===== src/rtl/ucore_port_fifo_if.sv =====
// Stream bundle between a ucore output port, its buffer and the consumer.
// The level signal exists only when UCORE_PORT_FIFO_LEVEL_EN is defined.
interface ucore_port_fifo_if #(
    parameter int WIDTH = 32
`ifdef UCORE_PORT_FIFO_LEVEL_EN
    , parameter int DEPTH = 8
`endif
);
    logic             wr_en;
    logic [WIDTH-1:0] wr_data;
    logic             full;
    logic             m_valid;
    logic [WIDTH-1:0] m_data;
    logic             m_ready;
    logic             overflow;
`ifdef UCORE_PORT_FIFO_LEVEL_EN
    logic [$clog2(DEPTH):0] level;

    modport master (output wr_en, wr_data, m_ready,
                    input  full, m_valid, m_data, overflow, level);
    modport slave  (input  wr_en, wr_data, m_ready,
                    output full, m_valid, m_data, overflow, level);
`else
    modport master (output wr_en, wr_data, m_ready,
                    input  full, m_valid, m_data, overflow);
    modport slave  (input  wr_en, wr_data, m_ready,
                    output full, m_valid, m_data, overflow);
`endif
endinterface


===== src/rtl/ucore_port_fifo.sv =====
// Output-port FIFO: turns ucore write strobes into a valid/ready stream.
// Optional occupancy output enabled by defining UCORE_PORT_FIFO_LEVEL_EN.
module ucore_port_fifo #(
    parameter int WIDTH = 32,
    parameter int DEPTH = 8
) (
    input  logic                clk,
    input  logic                areset,
    ucore_port_fifo_if.slave    bus
);
    localparam int AW = $clog2(DEPTH);

    logic [WIDTH-1:0] r_mem [DEPTH];
    logic [AW:0]      r_wptr;
    logic [AW:0]      r_rptr;
    logic             r_full;
    logic             r_overflow;

    logic [AW:0]      w_wptr_nxt;
    logic [AW:0]      w_rptr_nxt;
    logic             w_valid;
    logic             w_push;
    logic             w_pop;
    logic             w_drop;
    logic             w_full_nxt;

    // full comes from the pre-edge state, so a same-cycle pop never frees room
    assign w_valid    = (r_wptr != r_rptr);
    assign w_push     = bus.wr_en && !r_full;
    assign w_drop     = bus.wr_en && r_full;
    assign w_pop      = w_valid && bus.m_ready;
    assign w_wptr_nxt = r_wptr + {{AW{1'b0}}, w_push};
    assign w_rptr_nxt = r_rptr + {{AW{1'b0}}, w_pop};
    assign w_full_nxt = (w_wptr_nxt[AW-1:0] == w_rptr_nxt[AW-1:0]) &&
                        (w_wptr_nxt[AW] != w_rptr_nxt[AW]);

    always_ff @(posedge clk or posedge areset) begin
        if (areset) begin
            r_wptr     <= '0;
            r_rptr     <= '0;
            r_full     <= 1'b0;
            r_overflow <= 1'b0;
        end else begin
            r_wptr <= w_wptr_nxt;
            r_rptr <= w_rptr_nxt;
            r_full <= w_full_nxt;
            if (w_drop) begin
                r_overflow <= 1'b1;
            end
        end
    end

    // Storage is deliberately not reset; validity is tracked by the pointers.
    always_ff @(posedge clk) begin
        if (w_push) begin
            r_mem[r_wptr[AW-1:0]] <= bus.wr_data;
        end
    end

    assign bus.full     = r_full;
    assign bus.m_valid  = w_valid;
    assign bus.m_data   = w_valid ? r_mem[r_rptr[AW-1:0]] : '0;
    assign bus.overflow = r_overflow;

`ifdef UCORE_PORT_FIFO_LEVEL_EN
    assign bus.level = r_wptr - r_rptr;
`endif
endmodule


===== src/flat_wrapper.sv =====
// flat-port wrapper written by rule: the top's interface ports become plain ports
module ucore_port_fifo_flat 
#(
    parameter int WIDTH = 32,
    parameter int DEPTH = 8
)
  (clk, areset, bus_wr_en, bus_wr_data, bus_m_ready, bus_full, bus_m_valid, bus_m_data, bus_overflow);
  ucore_port_fifo_if #(.WIDTH(WIDTH)) bus_i ();
  input  logic clk;
  input  logic areset;
  input wire logic [$bits(bus_i.wr_en)-1:0] bus_wr_en;
  input wire logic [$bits(bus_i.wr_data)-1:0] bus_wr_data;
  input wire logic [$bits(bus_i.m_ready)-1:0] bus_m_ready;
  output wire logic [$bits(bus_i.full)-1:0] bus_full;
  output wire logic [$bits(bus_i.m_valid)-1:0] bus_m_valid;
  output wire logic [$bits(bus_i.m_data)-1:0] bus_m_data;
  output wire logic [$bits(bus_i.overflow)-1:0] bus_overflow;
  assign bus_i.wr_en = bus_wr_en;
  assign bus_i.wr_data = bus_wr_data;
  assign bus_i.m_ready = bus_m_ready;
  assign bus_full = bus_i.full;
  assign bus_m_valid = bus_i.m_valid;
  assign bus_m_data = bus_i.m_data;
  assign bus_overflow = bus_i.overflow;
  ucore_port_fifo #(.WIDTH(WIDTH), .DEPTH(DEPTH)) u_core (.clk(clk), .areset(areset), .bus(bus_i));
endmodule

===== config.mk =====
export PLATFORM = ihp-sg13g2
export DESIGN_NAME = ucore_port_fifo_flat
export DESIGN_NICKNAME = d
export VERILOG_FILES = /design/src/rtl/ucore_port_fifo_if.sv /design/src/rtl/ucore_port_fifo.sv /design/src/flat_wrapper.sv
export SDC_FILE = /design/constraint.sdc
export NUM_CORES = 1
export LEC_CHECK = 0
export ABC_CLOCK_PERIOD_IN_PS = 3800
export BUFFER_PORTS_ARGS = -buffer_cell sg13g2_buf_2
export CORE_ASPECT_RATIO = 0.8
export CORE_UTILIZATION = 50
export CTS_CLUSTER_SIZE = 7
export DETAILED_ROUTE_END_ITERATION = 12
export PLACE_DENSITY_LB_ADDON = 0.05
export SETUP_SLACK_MARGIN = 0.5
export SLEW_MARGIN = 20
export SYNTH_ARGS = -nofsm -noshare
export SYNTH_HDL_FRONTEND = slang
export SYNTH_SLANG_ARGS = --single-unit

===== constraint.sdc =====
create_clock -name clk -period 3.8 [get_ports clk]
set_clock_uncertainty 0.2 [all_clocks]
set_input_delay 0.19 -clock clk [delete_from_list [all_inputs] [get_ports clk]]
set_output_delay 0.19 -clock clk [all_outputs]
set_load 0.005 [all_outputs]

===== ihp-sg13g2_excerpts/config.mk =====
# Excerpt of ihp-sg13g2/config.mk
# The design's config.mk overrides what is set with ?=.
export DONT_USE_CELLS += \
sg13g2_lgcp_1 \
sg13g2_sighold \
sg13g2_slgcp_1 \
sg13g2_dfrbp_2
export IO_PLACER_V ?= Metal2
export IO_PLACER_H ?= Metal3
export MIN_ROUTING_LAYER    ?= Metal2
export MAX_ROUTING_LAYER    ?= Metal5

===== ihp-sg13g2_excerpts/tech.lef =====
# Excerpt of ihp-sg13g2/lef/sg13g2_tech.lef
LAYER Metal2
  TYPE ROUTING ;
  DIRECTION VERTICAL ;
  PITCH 0.48 ;
  WIDTH 0.20 ;
END Metal2
LAYER Metal3
  TYPE ROUTING ;
  DIRECTION HORIZONTAL ;
  PITCH 0.42 ;
  WIDTH 0.20 ;
END Metal3
LAYER Metal4
  TYPE ROUTING ;
  DIRECTION VERTICAL ;
  PITCH 0.48 ;
  WIDTH 0.20 ;
END Metal4
LAYER Metal5
  TYPE ROUTING ;
  DIRECTION HORIZONTAL ;
  PITCH 0.42 ;
  WIDTH 0.20 ;
END Metal5
# Excerpt of ihp-sg13g2/lef/sg13g2_stdcell.lef
SITE CoreSite
  CLASS CORE ;
  SIZE 0.48 BY 3.78 ;
END CoreSite

===== ihp-sg13g2_excerpts/setRC.tcl =====
# Excerpt of ihp-sg13g2/setRC.tcl
# kohm/um and pF/um, for estimates until the routed wires are extracted.
set_layer_rc -layer Metal2 -resistance 2.53519E-03 -capacitance 1.69121E-04
set_layer_rc -layer Metal3 -resistance 1.54329E-03 -capacitance 1.82832E-04
set_layer_rc -layer Metal4 -resistance 6.31424E-04 -capacitance 1.66454E-04
set_layer_rc -layer Metal5 -resistance 6.84051E-04 -capacitance 8.57431E-05
set_wire_rc -signal -resistance 2.07259E-03 -capacitance 1.73072E-04
set_wire_rc -clock -resistance 2.48603E-03 -capacitance 1.44812E-04

===== ihp-sg13g2_excerpts/cells.lib =====
/* An excerpt, not the whole library; the values are those that the flow read. It holds, for a
   selection of cell families, the type with the most instances after synthesis of run 1. It also
   covers part of the worst setup path after layout of run 1. Some of that path's arcs have their
   delay table, in full. Everything else is left out. */
/* ihp-sg13g2/lib/sg13g2_stdcell_typ_1p20V_25C.lib */
library (sg13g2_stdcell_typ_1p20V_25C) {
  delay_model : table_lookup;
  capacitive_load_unit (1,pf);
  leakage_power_unit : "1pW";
  time_unit : "1ns";
  voltage_unit : "1V";
  input_threshold_pct_fall : 50;
  input_threshold_pct_rise : 50;
  nom_temperature : 25;
  nom_voltage : 1.2;
  output_threshold_pct_fall : 50;
  output_threshold_pct_rise : 50;
  slew_lower_threshold_pct_fall : 20;
  slew_lower_threshold_pct_rise : 20;
  slew_upper_threshold_pct_fall : 80;
  slew_upper_threshold_pct_rise : 80;
  operating_conditions (sg13g2_stdcell_typ_1p20V_25C) {
    process : 1;
    temperature : 25;
    voltage : 1.2;
  }
  lu_table_template (TIMING_DELAY_7x7ds1) {
    variable_1 : input_net_transition;
    variable_2 : total_output_net_capacitance;
  }
  cell (sg13g2_a21oi_1) {
    area : 9.072;
    cell_leakage_power : 114.477;
    pin (Y) {
      direction : "output";
      function : "!((A1*A2)+B1)";
      max_capacitance : 0.3;
    }
    pin (A1) {
      direction : "input";
      capacitance : 0.00301392;
      rise_capacitance : 0.00298592;
      fall_capacitance : 0.00304192;
    }
    pin (A2) {
      direction : "input";
      capacitance : 0.00304949;
      rise_capacitance : 0.00309582;
      fall_capacitance : 0.00300316;
    }
    pin (B1) {
      direction : "input";
      capacitance : 0.00287829;
      rise_capacitance : 0.0029488;
      fall_capacitance : 0.00280779;
    }
  }
  cell (sg13g2_buf_1) {
    area : 7.2576;
    cell_leakage_power : 110.317;
    pin (X) {
      direction : "output";
      function : "A";
      max_capacitance : 0.3;
    }
    pin (A) {
      direction : "input";
      capacitance : 0.00226339;
      rise_capacitance : 0.00229273;
      fall_capacitance : 0.00223405;
    }
  }
  cell (sg13g2_buf_2) {
    area : 9.072;
    pin (X) {
      direction : "output";
      function : "A";
      max_capacitance : 0.6;
      timing () {
        related_pin : "A";
        timing_sense : positive_unate;
        timing_type : combinational;
        cell_fall (TIMING_DELAY_7x7ds1) {
          index_1 ("0.0186, 0.0966, 0.174, 0.3294, 0.6408, 1.263, 2.5074");
          index_2 ("0.001, 0.0468, 0.078, 0.1296, 0.216, 0.36, 0.6");
          values ( \
            "0.0610477, 0.122568, 0.157706, 0.215185, 0.311077, 0.470558, 0.736255", \
            "0.0973287, 0.160149, 0.195372, 0.252816, 0.348678, 0.508213, 0.773823", \
            "0.121182, 0.185907, 0.221283, 0.278717, 0.374545, 0.533945, 0.799671", \
            "0.154834, 0.224317, 0.259635, 0.317004, 0.4127, 0.572011, 0.837483", \
            "0.200369, 0.278554, 0.314848, 0.371552, 0.466412, 0.625818, 0.890958", \
            "0.25536, 0.348347, 0.386094, 0.442896, 0.537948, 0.696205, 0.961124", \
            "0.323575, 0.436744, 0.478766, 0.539276, 0.635419, 0.794093, 1.05872" \
          );
        }
      }
    }
    pin (A) {
      direction : "input";
      capacitance : 0.00261926;
      rise_capacitance : 0.002663;
      fall_capacitance : 0.00257552;
    }
  }
  cell (sg13g2_dfrbpq_1) {
    area : 48.9888;
    cell_leakage_power : 510.516;
    pin (Q) {
      direction : "output";
      function : "IQ";
      max_capacitance : 0.3;
      timing () {
        related_pin : "CLK";
        timing_sense : non_unate;
        timing_type : rising_edge;
        cell_rise (TIMING_DELAY_7x7ds1) {
          index_1 ("0.0186, 0.0966, 0.174, 0.3294, 0.6408, 1.263, 2.5074");
          index_2 ("0.001, 0.0234, 0.039, 0.0648, 0.108, 0.18, 0.3");
          values ( \
            "0.156312, 0.221556, 0.264872, 0.336742, 0.456284, 0.655461, 0.98727", \
            "0.193883, 0.259702, 0.303134, 0.374646, 0.494267, 0.693571, 1.02603", \
            "0.219552, 0.28525, 0.328671, 0.400172, 0.519756, 0.718981, 1.05283", \
            "0.258003, 0.323679, 0.367198, 0.438686, 0.558207, 0.75734, 1.0894", \
            "0.313349, 0.378983, 0.422406, 0.494019, 0.613563, 0.812697, 1.14462", \
            "0.389671, 0.455303, 0.498808, 0.570266, 0.689911, 0.889149, 1.22102", \
            "0.492522, 0.55849, 0.601935, 0.673454, 0.793027, 0.992345, 1.32417" \
          );
        }
      }
    }
    pin (CLK) {
      direction : "input";
      capacitance : 0.00276968;
      rise_capacitance : 0.00296935;
      fall_capacitance : 0.00253673;
    }
    pin (D) {
      direction : "input";
      capacitance : 0.00141962;
      rise_capacitance : 0.00140953;
      fall_capacitance : 0.00142972;
    }
    pin (RESET_B) {
      direction : "input";
      capacitance : 0.00508666;
      rise_capacitance : 0.00509659;
      fall_capacitance : 0.00507838;
    }
    ff (IQ,IQN) {
      clear : "RESET_B'";
      clocked_on : "CLK";
      next_state : "D";
    }
  }
  cell (sg13g2_mux2_1) {
    area : 18.144;
    cell_leakage_power : 246.339;
    pin (X) {
      direction : "output";
      function : "(!S*A0)+(S*A1)";
      max_capacitance : 0.3;
    }
    pin (A0) {
      direction : "input";
      capacitance : 0.00278055;
      rise_capacitance : 0.00282301;
      fall_capacitance : 0.00273808;
    }
    pin (A1) {
      direction : "input";
      capacitance : 0.00288461;
      rise_capacitance : 0.0029269;
      fall_capacitance : 0.00284232;
    }
    pin (S) {
      direction : "input";
      capacitance : 0.00505031;
      rise_capacitance : 0.00509659;
      fall_capacitance : 0.00500403;
    }
  }
  cell (sg13g2_nand2_1) {
    area : 7.2576;
    cell_leakage_power : 81.2456;
    pin (Y) {
      direction : "output";
      function : "!(A*B)";
      max_capacitance : 0.3;
    }
    pin (A) {
      direction : "input";
      capacitance : 0.00288593;
      rise_capacitance : 0.00292764;
      fall_capacitance : 0.00284422;
    }
    pin (B) {
      direction : "input";
      capacitance : 0.00297812;
      rise_capacitance : 0.00309603;
      fall_capacitance : 0.0028602;
    }
  }
}

Use of the excerpt's cells after synthesis of run 1
cells by type
  cell              number  area of all instances (um^2)
  dfrbpq_1          266     13031.0
  mux2_1            256     4644.9
  buf_1             53      384.7
  nand2_1           38      275.8
  buf_2             36      326.6
  a21oi_1           32      290.3
  other types (27)  157     3472.8
  total             838     22426.0

Slew, load and delay along the final worst setup path of run 1
With extracted wires. A load is pins plus wire; the timer also models wire resistance, so a delay can differ from the table's value at that load.

launch
  kind = reg2out
  clock arrival at the launching flip-flop = 0.2968 ns

arc by arc
  cell      arc       edge in and out  input wire delay (ns)  input transition (ns)  fanout  load capacitance (pF)  cell delay (ns)
  dfrbpq_1  CLK -> Q  rise -> rise     0.0000                 0.0243                 3       0.0121                 0.1914
  buf_1     A -> X    rise -> rise     0.0001                 0.0581                 8       0.0432                 0.1876
  buf_1     A -> X    rise -> rise     0.0005                 0.1809                 8       0.0785                 0.3249
  buf_1     A -> X    rise -> rise     0.0011                 0.3228                 6       0.0634                 0.3120
  buf_1     A -> X    rise -> rise     0.0007                 0.2628                 8       0.1019                 0.4052
  mux4_1    S0 -> X   rise -> fall     0.0045                 0.4172                 1       0.0037                 0.3221
  nand2b_1  B -> Y    fall -> rise     0.0000                 0.0482                 1       0.0038                 0.0448
  a21oi_1   A2 -> Y   rise -> fall     0.0000                 0.0349                 1       0.0060                 0.0710
  buf_2     A -> X    fall -> fall     0.0001                 0.0696                 1       0.0079                 0.0941

end of the path
  arrival = 2.2570 ns
  required time = 3.4100 ns
  path slack = 1.1530 ns

==> flow_summary.toml, run 1 <==
[timing]
setup_viol = 0
worstMarginPinSlew_ns = 0.564
fin_setup_tns_ns = 0
hold_violations = 0
drv_slew = 0
worst_slack_ns = 1.15
relSlewSlack_pct = 77.5
finalCritPeriodShare_pct = 69.7
drv_fanout = 0
finalCriticalPeriod_ns = 2.65
rsz0062_at_grt = "no"
fmax_ghz = 0.378

[drt]
viasPerCell = 5.81
first_iter_violations = 212
vias = 7163
routed_wl_um = 37500
wire_per_inst_um = 30.4
dr.pass1.iters = 4
antenna_left = 0
drcViolationCount = 0

[layout]
drive_gt1_share_pct = 10.5
antenna_cells = 0
fin_nets = 1268
syn2layout_area_growth_pct = 21.7

[synthesis]
ys_seq_area_share_pct = 58.1
ys_ff_latch = 266
syn_inst = 838
yosysUniqueCellTypes = 33
synthFlopType = "dfrbpq_1"
yosys_warnings = 1
netlist_area_um2 = 22400
syn_avg_cell_area_um2 = 26.8

[global_route]
gr-total-overflow = 0
grt_use_total_pct = 8.15
grt_start_max_net_pins = 9
grt_antenna_before_repair = 0
grt_pass1_wl_um = 58500
grt_pass1_vias = 8134

[setup_path]
crit_top_cell = "buf_1"
crit_chain = "buf_1 > buf_1 > buf_1 > buf_1 > mux4_1 > nand2b_1 > a21oi_1 > buf_2"
cp-end-kind = "primary output"
cp_top_family = "buffers and inverters"
required_ns = 3.41
crit_slowest_cell = "buf_1"
max_stage_delay_ns = 0.41
crit_type = "flop to primary output"
cp_max_fo = 8
cp-start-kind = "flop"
path_buf_inv = 5
arrival_ns = 2.26

[run_status]
status = "completed"

[floorplan]
die_y_um = 224
die_x_um = 272
rows = 49
core_area_um2 = 43700
nWellTaps = 0
dieArea_um2 = 61000
io_pins = 71
start_util_pct = 51.3

[power]
vdd_drop_max_uv = 13300
power.total_mw = 12.2
p_leak_nw = 1230
power.density_nw_per_um2 = 447

[cts]
cts.sinks = 266
clock_path_buffers = 3
cts_buffers = 47
root_buffer = "buf_8"
clock_latency_ns = 0.30
cts_tree = "built"
path_clk_slew_ns = 0.02
htree_levels = 3

[place]
dp_slack_ns = 1.42
gp_congestion = 0.455
portBuffers = 70
place_hpwl_um = 27000

[hold_path]
hold_class = "flop to flop"

[job]
maxCapViolCount = 0
==> cell usage after synthesis, drive strengths merged (2+ instances only) <==
| library cell | count | share of area, % |
|---|---|---|
| o21ai | 3 | 0.12 |
| xnor2 | 11 | 0.71 |
| xor2 | 3 | 0.19 |
| nor2 | 6 | 0.21 |
| nor3 | 8 | 0.45 |
| mux2 | 256 | 21 |
| nor4 | 3 | 0.24 |
| inv | 4 | 0.11 |
| and2 | 2 | 0.081 |
| mux4 | 64 | 11 |
| a221oi | 3 | 0.19 |
| dfrbpq | 266 | 58 |
| nand3 | 4 | 0.16 |
| a21oi | 32 | 1.3 |
| buf | 92 | 3.4 |
| nand2b | 35 | 1.4 |
| nand2 | 38 | 1.2 |
==> kinds of logic (layout without fill, tap and decap cells) <==
| family | Yosys count | after routing | share of synthesized area (%) |
|---|---|---|---|
| and+or+nand+nor | 102 | 102 | 4.15 |
| AOI/OAI and AO/OA | 39 | 39 | 1.67 |
| other | 1 | 256 | 0.0324 |
| muxes | 320 | 320 | 31.6 |
| DFF | 266 | 266 | 58.1 |
| buffers and inverters | 96 | 235 | 3.55 |
| xor gates and xnor gates | 14 | 14 | 0.906 |
==> layout by cell type, fill, tap and decap left out, types with 4 or more instances in the layout <==
| cell type | synthesis | layout |
|---|---|---|
| a21oi_1 | 32 | 32 |
| buf_1 | 53 | 77 |
| buf_16 | 0 | 40 |
| buf_2 | 36 | 70 |
| buf_8 | 2 | 9 |
| dfrbpq_1 | 266 | 266 |
| dlygate4sd3_1 | 0 | 35 |
| mux2_1 | 256 | 256 |
| mux4_1 | 64 | 64 |
| nand2_1 | 38 | 38 |
| nand2b_1 | 34 | 34 |
| nand3_1 | 4 | 4 |
| nor2_1 | 5 | 5 |
| nor3_1 | 4 | 4 |
| nor3_2 | 4 | 4 |
| tiehi | 1 | 256 |
| xnor2_1 | 11 | 11 |
==> flip-flops by register name, indices dropped and copies added, names as in the netlist <==
| name | flops |
|---|---|
| u_core.r_mem | 256 |
| u_core.r_rptr | 4 |
| u_core.r_wptr | 4 |
| u_core.bus.full | 1 |
| u_core.bus.overflow | 1 |
==> final timing paths <==
kind / from / endpoint / slack, ns / cells past startpoint
setup / recovery: u_core.r_rptr[2] / bus_m_data[20] / 1.15 / 8
hold / removal: u_core.r_wptr[3] / u_core.r_wptr[3] / 0.08 / 1
setup reg to reg: u_core.r_wptr[0] / u_core.r_mem[7][18] / 1.47 / 7
hold reg to reg: u_core.r_wptr[3] / u_core.r_wptr[3] / 0.08 / 1
max in group asynchronous: areset / u_core.r_rptr[2] / 2.74 / 4
min in group asynchronous: areset / u_core.r_wptr[3] / 0.33 / 3
==> per-layer routing <==
metal,track usage (%),vias up,routed length [um]
Metal2,18.7,3268,19600
Metal5,0,-,0
Metal3,14.2,54,17400
Metal1,-,3841,-
Metal4,0.0208,0,451
==> through the flow <==
stage          instances  hold WS (ns)  util (%)  area [um^2]
2_1_floorplan       1093        0.0656         -        24300
3_3_place_gp        1148        0.0717      56.5        24700
3_5_place_dp        1148        0.0807      56.5        24700
4_1_cts             1232        0.0849      62.4        27300
5_1_grt             1232        0.0996      62.4        27300
6_report            1232        0.0827      62.4        27300
==> final cells by class <==
class                   instances  area [um^2]
clock buffers                  49         2030
fillers                      2017        16400
inverters                       4         23.6
multi-input cells             475         8590
flip-flops and latches        266        13000
tie cells                     256         1860
repair buffers                182         1770
==> where the power goes <==
part / internal, mW / switching [mW]
combinational: 2.15 / 1.31
sequential: 5.71 / 0.493
clock: 1.70 / 0.840
total: 9.57 / 2.64
==> timing repair <==
action / CTS / global route
hold buffers: 35 / 0
setup buffers: 0 / 0
resized for setup: 0 / 0
endpoints found under the hold margin: 263 / 0
Note: power is estimated with default switching activity, not from simulation.
==> inputs of run 2 (changes only) <==
--- a/config.mk
+++ b/config.mk
@@ -5,7 +5,7 @@
 export SDC_FILE = /design/constraint.sdc
 export NUM_CORES = 1
 export LEC_CHECK = 0
-export ABC_CLOCK_PERIOD_IN_PS = 3800
+export ABC_CLOCK_PERIOD_IN_PS = 2200
 export BUFFER_PORTS_ARGS = -buffer_cell sg13g2_buf_2
 export CORE_ASPECT_RATIO = 0.8
 export CORE_UTILIZATION = 50
==> constraint.sdc (replaced) <==
create_clock -name clk -period 2.2 [get_ports clk]
set_clock_uncertainty 0.2 [all_clocks]
set_input_delay 0.11 -clock clk [delete_from_list [all_inputs] [get_ports clk]]
set_output_delay 0.11 -clock clk [all_outputs]
set_load 0.005 [all_outputs]
==> run 2 against run 1 <==
  * Via count decreased by 0.47%
  * Critical path type is now flop to flop
  * Sequential share of layout area decreased by 1.4 points
  * Global-route usage decreased by 0.096 points
  * Combinational power increased by 89%
  * Sequential power increased by 72%
  * Non-clock buffer count increased by 34
  * First-iteration DRC count increased by 4.2%
  * Total power increased by 77%
  * Clock-buffer cell count unchanged
  * Design area increased by 3.1%
  * Cell count increased by 2.8%
==> flow_summary.toml, run 2 (same netlist as run 1, synthesis figures left out) <==
[power]
seqPwrFrac_pct = 49.5
intPower_mw = 17.0
power.density_nw_per_um2 = 770
power.total_mw = 21.7
p_leak_nw = 1210
p_clk_share_pct = 20.3
p_comb_share_pct = 30.2
sw_frac_of_total_pct = 21.6
vdd_drop_max_uv = 21200
p_sw_mw = 4.69

[drt]
vias = 7129
first_iter_violations = 221
routed_wl_um = 37600
viasPerCell = 5.63
antenna_left = 0
dr.pass1.iters = 4
wire_per_inst_um = 29.7
drcViolationCount = 0

[global_route]
grt_pass1_vias = 7998
gr-total-overflow = 0
grt_util_metal3_pct = 13.6
grt.busiest_layer = "Metal2"
grt_pass1_wl_um = 57900
grt_antenna_before_repair = 0
use_metal4_pct = 0
grt_use_metal2_pct = 19.0
grt_use_total_pct = 8.05
grt_start_max_net_pins = 9

[setup_path]
cp_top_family = "simple AND/OR/NAND/NOR gates"
cp-end-kind = "flop"
cp-start-kind = "flop"
crit_type = "flop to flop"
r2r-start = "u_core.r_wptr[0]"
required_ns = 2.16
rrSetupSlack_ns = 0.49
crit_slowest_cell = "and4_2"
path_buf_inv = 4
reg2reg_depth = 10
max_stage_delay_ns = 0.24
arrival_ns = 1.67
cp_max_fo = 5
r2r_end = "u_core.bus.full"
crit_chain = "buf_8 > buf_16 > xnor2_1 > and4_2 > buf_1 > buf_1 > nand2b_2 > xor2_1 > a221oi_1 > a221oi_1"

[timing]
worstMarginPinSlew_ns = 0.410
hold_violations = 0
rsz0062_at_grt = "yes"
setup_viol = 0
fmax_ghz = 0.584
relSlewSlack_pct = 83.6
finalCriticalPeriod_ns = 1.71
finalCritPeriodShare_pct = 77.8
fin_setup_tns_ns = 0
drv_fanout = 0
fin_hold_ws_ns = 0.0849
drv_slew = 0

[layout]
antenna_cells = 0
fin_nets = 1302
drive_gt1_share_pct = 16.8
syn2layout_area_growth_pct = 25.5
layout_commonest_cell = "dfrbpq_1"
layout_common_cells = "dfrbpq_1, mux2_1, tiehi"
fillers = 1957
largest_register_ffs = 256
fin_area_um2 = 28100

[floorplan]
nWellTaps = 0
die_y_um = 224
dieArea_um2 = 61000
core_area_um2 = 43700
die_x_um = 272
rows = 49
io_pins = 71
start_util_pct = 51.3

[cts]
cts.sinks = 266
path_clk_slew_ns = 0.02
clock_latency_ns = 0.31
clock_path_buffers = 3
htree_levels = 3
root_buffer = "buf_8"
cts_tree = "built"
cts_buffers = 47

[hold_path]
hp-start = "u_core.bus.overflow"
hold_class = "flop to flop"
holdPathStages = 1
min_to = "u_core.bus.overflow"

[place]
gp_congestion = 0.459
place_hpwl_um = 26700
placed_area_um2 = 24800
portBuffers = 70

[job]
maxCapViolCount = 0

[run_status]
status = "completed"
==> run 2: through the flow <==
stage	util [%]	worst slack, ns	instances
after detailed placement	56.8	0.283	1158
after CTS	63.7	0.379	1257
after global placement	56.8	0.307	1158
final	64.3	0.488	1266
after floorplan	-	0.782	1093
after global routing	64.3	0.414	1266
==> run 2: what timing repair did <==
action,in CTS,in global routing
cloned,0,0
endpoints found under the hold margin,267,0
endpoints found under the setup margin,154,88
hold buffers,35,0
resized for setup,66,33
setup buffers,15,9
pin swaps,6,4
==> run 2: worst max-delay path by stage <==
| stage | to | slack (ns) | startpoint | cells past startpoint |
|---|---|---|---|---|
| 6_report | u_core.bus.full | 0.49 | u_core.r_wptr[0] | 10 |
| 3_3_place_gp | u_core.r_mem[0][15] | 0.31 | u_core.r_wptr[2] | 5 |
| 4_1_cts | bus_m_data[6] | 0.38 | u_core.r_rptr[2] | 6 |
| 3_5_place_dp | u_core.r_mem[0][15] | 0.28 | u_core.r_wptr[2] | 5 |
| 2_1_floorplan | u_core.bus.full | 0.78 | u_core.r_wptr[1] | 8 |
| 5_1_grt | bus_m_data[8] | 0.41 | u_core.r_wptr[0] | 9 |
==> run 2: layout make-up <==
type / instances / area (um^2) / share of cell area, %
Tie cell: 256 / 1860 / 6.60
Sequential cell: 266 / 13000 / 46.3
Multi-Input combinational cell: 475 / 8650 / 30.7
Inverter: 4 / 23.6 / 0.0838
Timing Repair Buffer: 216 / 2550 / 9.06
Clock buffer: 49 / 2030 / 7.20
==> run 2: power groups by stage <==
stage          sequential, mW  clock, mW  combinational, mW
2_1_floorplan            10.4          0               4.66
3_3_place_gp             10.8          0               5.98
3_5_place_dp             10.8          0               6.03
4_1_cts                  10.7       4.45               6.40
5_1_grt                  10.9       4.63               7.07
6_report                 10.7       4.40               6.55
==> run 2: worst register-to-register path, stage by stage (launching register included) <==
cell and delay (ns):
dfrbpq_2 0.20, buf_8 0.08, buf_16 0.07, xnor2_1 0.09, and4_2 0.24, buf_1 0.09
buf_1 0.07, nand2b_2 0.11, xor2_1 0.15, a221oi_1 0.11, a221oi_1 0.16
==> run 2: metal layers <==
layer   up-vias  share of wire (%)  wire length [um]
Metal1     3907                  -                 -
Metal2     3186                 55             20700
Metal3       36                 44             16700
Metal4        0               0.65               244
Metal5        -                  0                 0
==> inputs of run 3 (changes only) <==
--- a/config.mk
+++ b/config.mk
@@ -5,7 +5,7 @@
 export SDC_FILE = /design/constraint.sdc
 export NUM_CORES = 1
 export LEC_CHECK = 0
-export ABC_CLOCK_PERIOD_IN_PS = 2200
+export ABC_CLOCK_PERIOD_IN_PS = 1400
 export BUFFER_PORTS_ARGS = -buffer_cell sg13g2_buf_2
 export CORE_ASPECT_RATIO = 0.8
 export CORE_UTILIZATION = 50
==> constraint.sdc (replaced) <==
create_clock -name clk -period 1.4 [get_ports clk]
set_clock_uncertainty 0.2 [all_clocks]
set_input_delay 0.07 -clock clk [delete_from_list [all_inputs] [get_ports clk]]
set_output_delay 0.07 -clock clk [all_outputs]
set_load 0.005 [all_outputs]
==> run 3 against run 2 <==
  * The run now ends with negative hold slack, negative setup slack unresolved
  * First-iteration DRC count grew 17%
  * Register-to-register slack lost 0.68 ns
  * Worst hold slack lost 0.097 ns
  * Sequential share of layout area shrank 4.8 points
  * Design area grew 11%
  * Critical path depth shrank 1
  * Combinational power grew 100%
  * Critical path type unchanged
  * Largest power group unchanged
==> flow_summary.toml, run 3 (same netlist as run 1, synthesis figures left out) <==
[timing]
hold_violations = 1
fmax_ghz = 0.628
drv_fanout = 0
drv_slew = 0
rsz0062_at_grt = "yes"
relSlewSlack_pct = 93.0
worst_slack_ns = -0.192
finalCritPeriodShare_pct = 114
fin_hold_ws_ns = -0.0125
setup_viol = 35
finalCriticalPeriod_ns = 1.59
worstMarginPinSlew_ns = 0.176

[layout]
postLayoutCoreUtil_pct = 71.7
fin_nets = 1377
layout_commonest_cell = "dfrbpq_1"
largest_register_ffs = 256
antenna_cells = 0
syn2layout_area_growth_pct = 39.9
fin_area_um2 = 31400
layout_common_cells = "dfrbpq_1, mux2_1, tiehi"
drive_gt1_share_pct = 23.8
fillers = 1686

[cts]
cts_tree = "built"
hold_buffers = 36
root_buffer = "buf_8"
htree_levels = 3
cts.sinks = 266
cts_buffers = 47
clock_path_buffers = 3
clock_latency_ns = 0.30
path_clk_slew_ns = 0.03

[power]
p_leak_nw = 1120
vdd_drop_max_uv = 14700
power.total_mw = 36.9
power.density_nw_per_um2 = 1170

[drt]
routed_wl_um = 39300
viasPerCell = 5.62
drcViolationCount = 0
vias = 7551
first_iter_violations = 258
antenna_left = 0
dr.pass1.iters = 4
wire_per_inst_um = 29.2

[hold_path]
hp-start = "bus_wr_en"
holdPathStages = 5
min_to = "u_core.r_wptr[1]"
hold_class = "input port to flop"

[floorplan]
dieArea_um2 = 61000
die_x_um = 272
core_area_um2 = 43700
io_pins = 71
rows = 49
nWellTaps = 0
start_util_pct = 51.3
die_y_um = 224

[place]
place_hpwl_um = 26600
portBuffers = 70
placed_area_um2 = 25700
gp_congestion = 0.474

[global_route]
grt_pass1_vias = 8559
grt_pass1_wl_um = 60400
grt_start_max_net_pins = 9
grt_use_total_pct = 8.38
gr-total-overflow = 0
grt_antenna_before_repair = 0

[run_status]
status = "finished, violations left"
violations = "negative hold slack, negative setup slack"

[setup_path]
cp-end-kind = "flop"
crit_type = "flop to flop"
reg2reg_depth = 9
cp-start-kind = "flop"
arrival_ns = 1.56
cp_max_fo = 4
required_ns = 1.36
rrSetupSlack_ns = -0.19
r2r_end = "u_core.bus.full"
r2r-start = "u_core.r_rptr[2]"

[job]
maxCapViolCount = 0
run 3: cell types whose count changed in the layout (fill, tap and decap cells not counted), moves of 7 or more:
cell / change
a21oi_1: -18
a21oi_2: +18
buf_16: +51
buf_2: -9
buf_4: -7
buf_8: +36
nand2_1: -12
nand2_2: +12
run 3: layout make-up:
class                           count  area (um^2)  share of cell area (%)
Clock buffer                       52         2050                    6.53
Timing Repair Buffer              291         5560                    17.7
Inverter                            4         47.2                   0.150
Sequential cell                   266        13000                    41.6
Multi-Input combinational cell    475         8810                    28.1
Tie cell                          256         1860                    5.92
run 3: layer usage:
metal   track usage (%)  vias up  wire length [um]
Metal1                -     4059                 -
Metal2             18.9     3435             20600
Metal3             14.9       57             18400
Metal4           0.0763        0               386
Metal5                0        -                 0
run 3: worst max path at each step:
stage	start	end	slack, ns	cells past startpoint
after detailed placement	u_core.r_wptr[2]	u_core.r_mem[0][6]	-0.17	6
after global placement	u_core.r_wptr[2]	u_core.r_mem[0][6]	-0.18	6
final	u_core.r_rptr[2]	u_core.bus.full	-0.19	9
after floorplan	u_core.r_wptr[1]	u_core.bus.full	-0.007	8
after global routing	u_core.r_rptr[2]	u_core.bus.full	-0.29	9
after CTS	u_core.r_rptr[2]	bus_m_data[9]	-0.13	6
run 3: critical path: stages (launching register included):
cell and delay, ns:
dfrbpq_2 0.18, xnor2_1 0.11, buf_1 0.10, and4_2 0.21, buf_2 0.10, buf_8 0.07, nand2b_2 0.10, xor2_1 0.07
a221oi_1 0.19, a221oi_1 0.13
run 3: through the flow:
step / TNS [ns] / std cells / setup WS (ns)
2_1_floorplan: -0.00672 / 1093 / -0.00672
3_3_place_gp: -11.55 / 1190 / -0.176
3_5_place_dp: -15.97 / 1190 / -0.174
4_1_cts: -3.66 / 1329 / -0.130
5_1_grt: -10.38 / 1344 / -0.289
6_report: -5.00 / 1344 / -0.192
run 3: timing repair:
item                       4_1_cts  5_1_grt
setup buffers                   51       15
gates resized for setup        218       49
pin swaps                       19       14
hold endpoints to repair       269        1
setup endpoints to repair      300      300
gates cloned                     0        0
run 3: where the power goes:
part	switching (mW)	internal [mW]
logic	4.44	8.70
clock network	2.27	4.63
registers	1.28	15.5
total	8.00	28.9
